--- config.mk ---
export PLATFORM = asap7
export DESIGN_NAME = arp_cache
export DESIGN_NICKNAME = d
export VERILOG_FILES = /design/src/rtl/arp_cache.sv
export SDC_FILE = /design/constraint.sdc
export NUM_CORES = 1
export LEC_CHECK = 0
export BUFFER_PORTS_ARGS = -buffer_cell BUFx2_ASAP7_75t_R
export CORE_UTILIZATION = 60
export CORNER = BC
export DETAILED_ROUTE_END_ITERATION = 16
export GPL_TIMING_DRIVEN = 0
export PLACE_DENSITY = 0.85
export RECOVER_POWER = 25
export SLEW_MARGIN = 20
export SYNTH_ARGS = -nofsm -noshare
export SYNTH_HDL_FRONTEND = slang
export SYNTH_SLANG_ARGS = --single-unit
--- constraint.sdc ---
# times in ps, capacitances in fF
create_clock -name clock -period 765 [get_ports clock]
set_clock_uncertainty 20 [all_clocks]
set_input_delay 76.5 -clock clock [delete_from_list [all_inputs] [get_ports clock]]
set_output_delay 76.5 -clock clock [all_outputs]
set_load 0.5 [all_outputs]
--- src/rtl/arp_cache.sv ---
// arp_cache: small associative table of learned IP-to-MAC mappings.
// Entries are learned from the ARP receive stage and aged out by a timer strobe.
// When the table is full, entries are replaced round-robin.
// IP lookups resolve with a fixed two-cycle latency.
module arp_cache #(
  parameter int ENTRIES = 4,
  parameter int AGEBITS = 8,
  parameter int MAXAGE  = 255
) (
  input  logic                       clock,
  input  logic                       reset,
  input  logic                       learnvalid,
  input  logic [47:0]                learnhwaddr,
  input  logic [31:0]                learnipaddr,
  input  logic                       agetick,
  input  logic                       lookupvalid,
  input  logic [31:0]                lookupipaddr,
  output logic                       lookupready,
  output logic                       lookupdone,
  output logic                       lookuphit,
  output logic [47:0]                lookuphwaddr,
  output logic [$clog2(ENTRIES):0]   entrycount
);

  localparam int IDXW = $clog2(ENTRIES);
  localparam int CNTW = IDXW + 1;
  localparam logic [AGEBITS-1:0] MAXAGE_C = AGEBITS'(MAXAGE);

  typedef enum logic [0:0] {IDLE = 1'b0, RESULT = 1'b1} lk_state_t;

  // table storage
  logic                valid_r [ENTRIES];
  logic [31:0]         ip_r    [ENTRIES];
  logic [47:0]         hw_r    [ENTRIES];
  logic [AGEBITS-1:0]  age_r   [ENTRIES];
  logic [IDXW-1:0]     victim_r;

  // next-state table image
  logic                valid_n [ENTRIES];
  logic [31:0]         ip_n    [ENTRIES];
  logic [47:0]         hw_n    [ENTRIES];
  logic [AGEBITS-1:0]  age_n   [ENTRIES];
  logic [IDXW-1:0]     victim_n;
  logic [CNTW-1:0]     count_n;

  // learn slot selection
  logic                learn_en_s;
  logic                match_found_s;
  logic [IDXW-1:0]     match_idx_s;
  logic                free_found_s;
  logic [IDXW-1:0]     free_idx_s;
  logic [IDXW-1:0]     learn_slot_s;

  // lookup path
  lk_state_t           state_r;
  logic [31:0]         lkip_r;
  logic                lk_hit_s;
  logic [47:0]         lk_hw_s;

  // Pick the slot a learn writes: existing IP first, then the lowest free slot, else the victim.
  always_comb begin
    learn_en_s    = learnvalid && (learnipaddr != 32'd0);
    match_found_s = 1'b0;
    match_idx_s   = '0;
    free_found_s  = 1'b0;
    free_idx_s    = '0;
    for (int i = 0; i < ENTRIES; i++) begin
      if (valid_r[i] && (ip_r[i] == learnipaddr)) begin
        match_found_s = 1'b1;
        match_idx_s   = IDXW'(i);
      end else begin
        match_found_s = match_found_s;
      end
    end
    // Scan downward so the last assignment is the lowest free index.
    for (int i = ENTRIES - 1; i >= 0; i--) begin
      if (!valid_r[i]) begin
        free_found_s = 1'b1;
        free_idx_s   = IDXW'(i);
      end else begin
        free_found_s = free_found_s;
      end
    end
    if (match_found_s) begin
      learn_slot_s = match_idx_s;
    end else if (free_found_s) begin
      learn_slot_s = free_idx_s;
    end else begin
      learn_slot_s = victim_r;
    end
  end

  // Build the post-edge table: age every slot, then let a learn override its slot.
  always_comb begin
    victim_n = victim_r;
    count_n  = '0;
    for (int i = 0; i < ENTRIES; i++) begin
      valid_n[i] = valid_r[i];
      ip_n[i]    = ip_r[i];
      hw_n[i]    = hw_r[i];
      age_n[i]   = age_r[i];
      if (agetick && valid_r[i] && (age_r[i] != '0)) begin
        age_n[i] = age_r[i] - AGEBITS'(1);
        if (age_r[i] == AGEBITS'(1)) begin
          valid_n[i] = 1'b0;
        end else begin
          valid_n[i] = valid_r[i];
        end
      end else begin
        age_n[i] = age_r[i];
      end
      if (learn_en_s && (learn_slot_s == IDXW'(i))) begin
        valid_n[i] = 1'b1;
        ip_n[i]    = learnipaddr;
        hw_n[i]    = learnhwaddr;
        age_n[i]   = MAXAGE_C;
      end else begin
        valid_n[i] = valid_n[i];
      end
      count_n = count_n + {{IDXW{1'b0}}, valid_n[i]};
    end
    // The pointer advances only when a full table forces an eviction.
    if (learn_en_s && !match_found_s && !free_found_s) begin
      victim_n = victim_r + IDXW'(1);
    end else begin
      victim_n = victim_r;
    end
  end

  // Resolve the registered lookup IP against the current table; IP 0 never matches.
  always_comb begin
    lk_hit_s = 1'b0;
    lk_hw_s  = 48'd0;
    for (int i = 0; i < ENTRIES; i++) begin
      if (valid_r[i] && (ip_r[i] == lkip_r) && (lkip_r != 32'd0)) begin
        lk_hit_s = 1'b1;
        lk_hw_s  = hw_r[i];
      end else begin
        lk_hit_s = lk_hit_s;
      end
    end
  end

  // Table state register, victim pointer and registered entry count.
  always_ff @(posedge clock) begin
    if (reset) begin
      for (int i = 0; i < ENTRIES; i++) begin
        valid_r[i] <= 1'b0;
        ip_r[i]    <= 32'd0;
        hw_r[i]    <= 48'd0;
        age_r[i]   <= '0;
      end
      victim_r   <= '0;
      entrycount <= '0;
    end else begin
      for (int i = 0; i < ENTRIES; i++) begin
        valid_r[i] <= valid_n[i];
        ip_r[i]    <= ip_n[i];
        hw_r[i]    <= hw_n[i];
        age_r[i]   <= age_n[i];
      end
      victim_r   <= victim_n;
      entrycount <= count_n;
    end
  end

  // Lookup controller: accept a request in IDLE, publish the result from RESULT.
  always_ff @(posedge clock) begin
    if (reset) begin
      state_r      <= IDLE;
      lkip_r       <= 32'd0;
      lookupready  <= 1'b1;
      lookupdone   <= 1'b0;
      lookuphit    <= 1'b0;
      lookuphwaddr <= 48'd0;
    end else begin
      case (state_r)
        IDLE: begin
          lookupdone <= 1'b0;
          if (lookupvalid) begin
            lkip_r      <= lookupipaddr;
            state_r     <= RESULT;
            lookupready <= 1'b0;
          end else begin
            lookupready <= 1'b1;
          end
        end
        RESULT: begin
          lookupdone   <= 1'b1;
          lookuphit    <= lk_hit_s;
          lookuphwaddr <= lk_hw_s;
          lookupready  <= 1'b1;
          state_r      <= IDLE;
        end
        default: begin
          state_r     <= IDLE;
          lookupready <= 1'b1;
          lookupdone  <= 1'b0;
        end
      endcase
    end
  end

endmodule

==> results.sh <==
export IMPL_drtAntennaViolNets=0
export IMPL_clkSlewWorstSetupHoldPaths_ps=19
export IMPL_setup_viol=0
export IMPL_fin_crit_sh=0.611
export IMPL_synthCells=2362
export IMPL_period_minus_slack_ps=467
export IMPL_h_tree_depth=1
export IMPL_syn_cell_area_um2=323
export IMPL_die_area_um2=634
export IMPL_multi_input_area_um2=162
export IMPL_routedWlPerCell_um=3.19
export IMPL_cts_tree="built"
export IMPL_drv_cap=0
export IMPL_die_w_um=25.2
export IMPL_cp_arrival_ps=511
export IMPL_mappedNetlistNets=2480
export IMPL_fin_util=0.663
export IMPL_ys_warn_count=1
export IMPL_ioPinCount=171
export IMPL_cp_required_ps=809
export IMPL_synth_top_area_frac=0.402
export IMPL_synthToLayoutAreaGrowth_pct=9.10
export IMPL_vias_per_cell=9.12
export IMPL_ctsResizeCount=0
export IMPL_synth_comb_area_leader="compound AO/OA/AOI/OAI gates"
export IMPL_ys_top_cells_by_area="DFFHQNx1 (40%), OA211x2 (13%), NAND2x1 (6.3%)"
export IMPL_synth_top_cell_by_area="DFFHQNx1"
export IMPL_critical_path_max_stage_delay_ps=54
export IMPL_whs_path_depth=2
export IMPL_drtIter0Drc=742
export IMPL_slew_violations=0
export IMPL_crit_path_end_kind="flip-flop"
export IMPL_rsz0062_at_grt="no"
export IMPL_wl_um=8830
export IMPL_crit_chain="XNOR2x2 > OR5x1 > OR4x1 > OR5x1 > AND2x2 > AO21x1 > BUFx2 > OR2x2 > BUFx3 > NAND2x1 > FAx1 > INVx1 > AO21x1 > AND3x1"
export IMPL_ys_seq_area_frac=0.402
export IMPL_cp_slowest_cell="DFFHQNx1"
export IMPL_drt_pre_antenna_iters=5
export IMPL_synth_ff_type="DFFHQNx1"
export IMPL_clk_latency_ps=77
export IMPL_n_fill_cell=2570
export IMPL_synth_xor_area_share=0.0796
export IMPL_drive_gt1_frac=0.389
export IMPL_ys_types=39
export IMPL_maxSlewHeadroom=0.725
export IMPL_dp_hpwl_um=6430
export IMPL_nets=2696
export IMPL_track_usage=0.161
export IMPL_postLayoutCellArea_um2=352
export IMPL_vias=25200
export IMPL_grt_pass1_vias=22400
export IMPL_numCtsBuffers=23
export IMPL_grt_pass1_wl_um=12900
export IMPL_status="completed"
export IMPL_synth_compound_area_frac=0.277
export IMPL_synth_simple_gate_area_share=0.144
export IMPL_crit_fanout=10
export IMPL_synthAdderAreaFrac=0.000633
export IMPL_p_leak_nw=232
export IMPL_rows=85
export IMPL_worst_pin_slew_ps=87.9
export IMPL_root_buffer="BUFx8"
export IMPL_hold_viol=0
export IMPL_timing_worst_setup_path_type="reg -> reg"
export IMPL_place_area_um2=339
export IMPL_die_h_um=25.2
export IMPL_ff_latch_area_um2=130
export IMPL_hp_class="in -> reg"
export IMPL_place_congestion=0.704
export IMPL_worstRegToRegCells=14
export IMPL_vdd_drop_max_v=0.00244
export IMPL_io_buffer_count=158
export IMPL_drc=0
export IMPL_post_place_cells=2690
export IMPL_max_freq_ghz=2.14
export IMPL_clock_sinks=445
export IMPL_avgSynthCellArea_um2=0.137
export IMPL_final_cell_count_no_fill=2765
export IMPL_power_density_mw_per_mm2=5700
export IMPL_clockBufferDepth=3
export IMPL_grt_overflow=0
export IMPL_core_um2=530
export IMPL_grt_max_degree=28
export IMPL_diodes=0
export IMPL_fin_setup_tns_ps=0
export IMPL_startpoint_type="flip-flop"
export IMPL_async_flop_share=0
export IMPL_ys_ff_latch=445
export IMPL_start_util=0.608
## state kept, by name, summed over array words and instances, names as in the netlist
register	flops
victim_r	2
lookuphwaddr	48
lkip_r	32
state_r	1
entrycount	3
age_r	32
lookupready	1
valid_r	4
lookuphit	1
hw_r	192
ip_r	128
lookupdone	1
## final cells by class
| type | count | share of cell area |
|---|---|---|
| Tap cell | 170 | 0.0141 |
| Buffer | 221 | 0.0505 |
| Timing Repair Buffer | 191 | 0.0396 |
| Multi-Input combinational cell | 1402 | 0.460 |
| Clock inverter | 9 | 0.00402 |
| Clock buffer | 33 | 0.0265 |
| Inverter | 294 | 0.0365 |
| Sequential cell | 445 | 0.369 |
## through the flow
stage / hold slack [ps] / power, mW / setup WS (ps)
6_report: 2.93 / 2.00 / 298
4_1_cts: 0.0492 / 1.99 / 321
3_3_place_gp: 23.2 / 1.33 / 267
5_1_grt: 0.831 / 2.03 / 288
2_1_floorplan: 22.7 / 1.27 / 317
3_5_place_dp: 23.4 / 1.34 / 265
## kinds of logic (layout without fill, tap and decap cells)
kind of cell	after synthesis	after routing
AO/OA/AOI/OAI	740	740
XOR/XNOR	159	159
adder cells (fa/ha/maj)	1	1
buffers and inverters	515	748
flip-flops	445	445
AND/OR/NAND/NOR	502	502
## critical path, delay by kind of cell (launching register included)
family                     cells  cell delay (ps)
DFF                            1               54
xor gates and xnor gates       1               30
buffers and inverters          3               74
and+or+nand+nor                7              194
AOI/OAI and AO/OA              2               30
adders and majority gates      1               46
## routing by layer
layer | GRT usage | wire [um]
M6 | 0.000294 | 24
M3 | 0.322 | 4170
M4 | 0.0555 | 1470
M7 | 0.00385 | 24
M5 | 0.0565 | 515
M2 | 0.352 | 2630
## layout by cell type (no fill, tap or decap), types with 3 or more instances in the layout
cell,n
DFFHQNx1,445
BUFx2,353
OA211x2,352
INVx1,294
NAND2x1,231
OR3x1,79
AO21x1,77
XOR2x2,76
XNOR2x2,72
AO221x1,64
OR4x1,59
BUFx3,49
AO22x1,48
AO32x1,47
AOI22x1,46
OAI22x1,35
AOI21x1,31
NOR2x1,29
AND2x2,26
OR5x1,23
AND3x1,22
BUFx16f,20
OAI21x1,19
OA21x2,12
XNOR2x1,11
BUFx6f,10
AND4x1,9
AND5x1,8
OR2x2,6
NOR3x1,5
BUFx4f,3
NAND3x1,3
BUFx8,3
BUFx24,3
INVx5,3
BUFx12,3
## cells in the mapped netlist (11+ instances only)
| master | count |
|---|---|
| AND2x2 | 26 |
| AO221x1 | 64 |
| BUFx3 | 52 |
| OR3x1 | 79 |
| XOR2x2 | 76 |
| AOI22x1 | 46 |
| DFFHQNx1 | 445 |
| AOI21x1 | 31 |
| NAND2x1 | 231 |
| BUFx6f | 13 |
| AO32x1 | 47 |
| XNOR2x1 | 11 |
| OR4x1 | 59 |
| BUFx2 | 154 |
| OR5x1 | 23 |
| AO21x1 | 77 |
| AO22x1 | 48 |
| AND3x1 | 22 |
| OAI21x1 | 19 |
| INVx1 | 294 |
| OAI22x1 | 35 |
| OA21x2 | 12 |
| NOR2x1 | 29 |
| XNOR2x2 | 72 |
| OA211x2 | 352 |
## path summary, 6_finish.rpt
kind	from	end	slack (ps)
setup reg to reg	ip_r[2][6]	entrycount[1]	298
hold reg to reg	lookuphwaddr[14]	lookuphwaddr[14]	23
setup / recovery	ip_r[2][6]	entrycount[1]	298
hold / removal	learnipaddr[8]	ip_r[0][8]	3
## where the power goes
part	internal (mW)	leakage, nW	switching [mW]	total [mW]
clock	0.357	10.2	0.328	0.686
combinational	0.173	149	0.170	0.342
sequential	0.934	72.7	0.0424	0.977
total	1.46	232	0.540	2.00
## what timing repair did
item                      CTS  global route
hold buffers               13            20
setup buffers               0             0
hold endpoints to repair   13            20
Power figures use the tool's default switching activity.
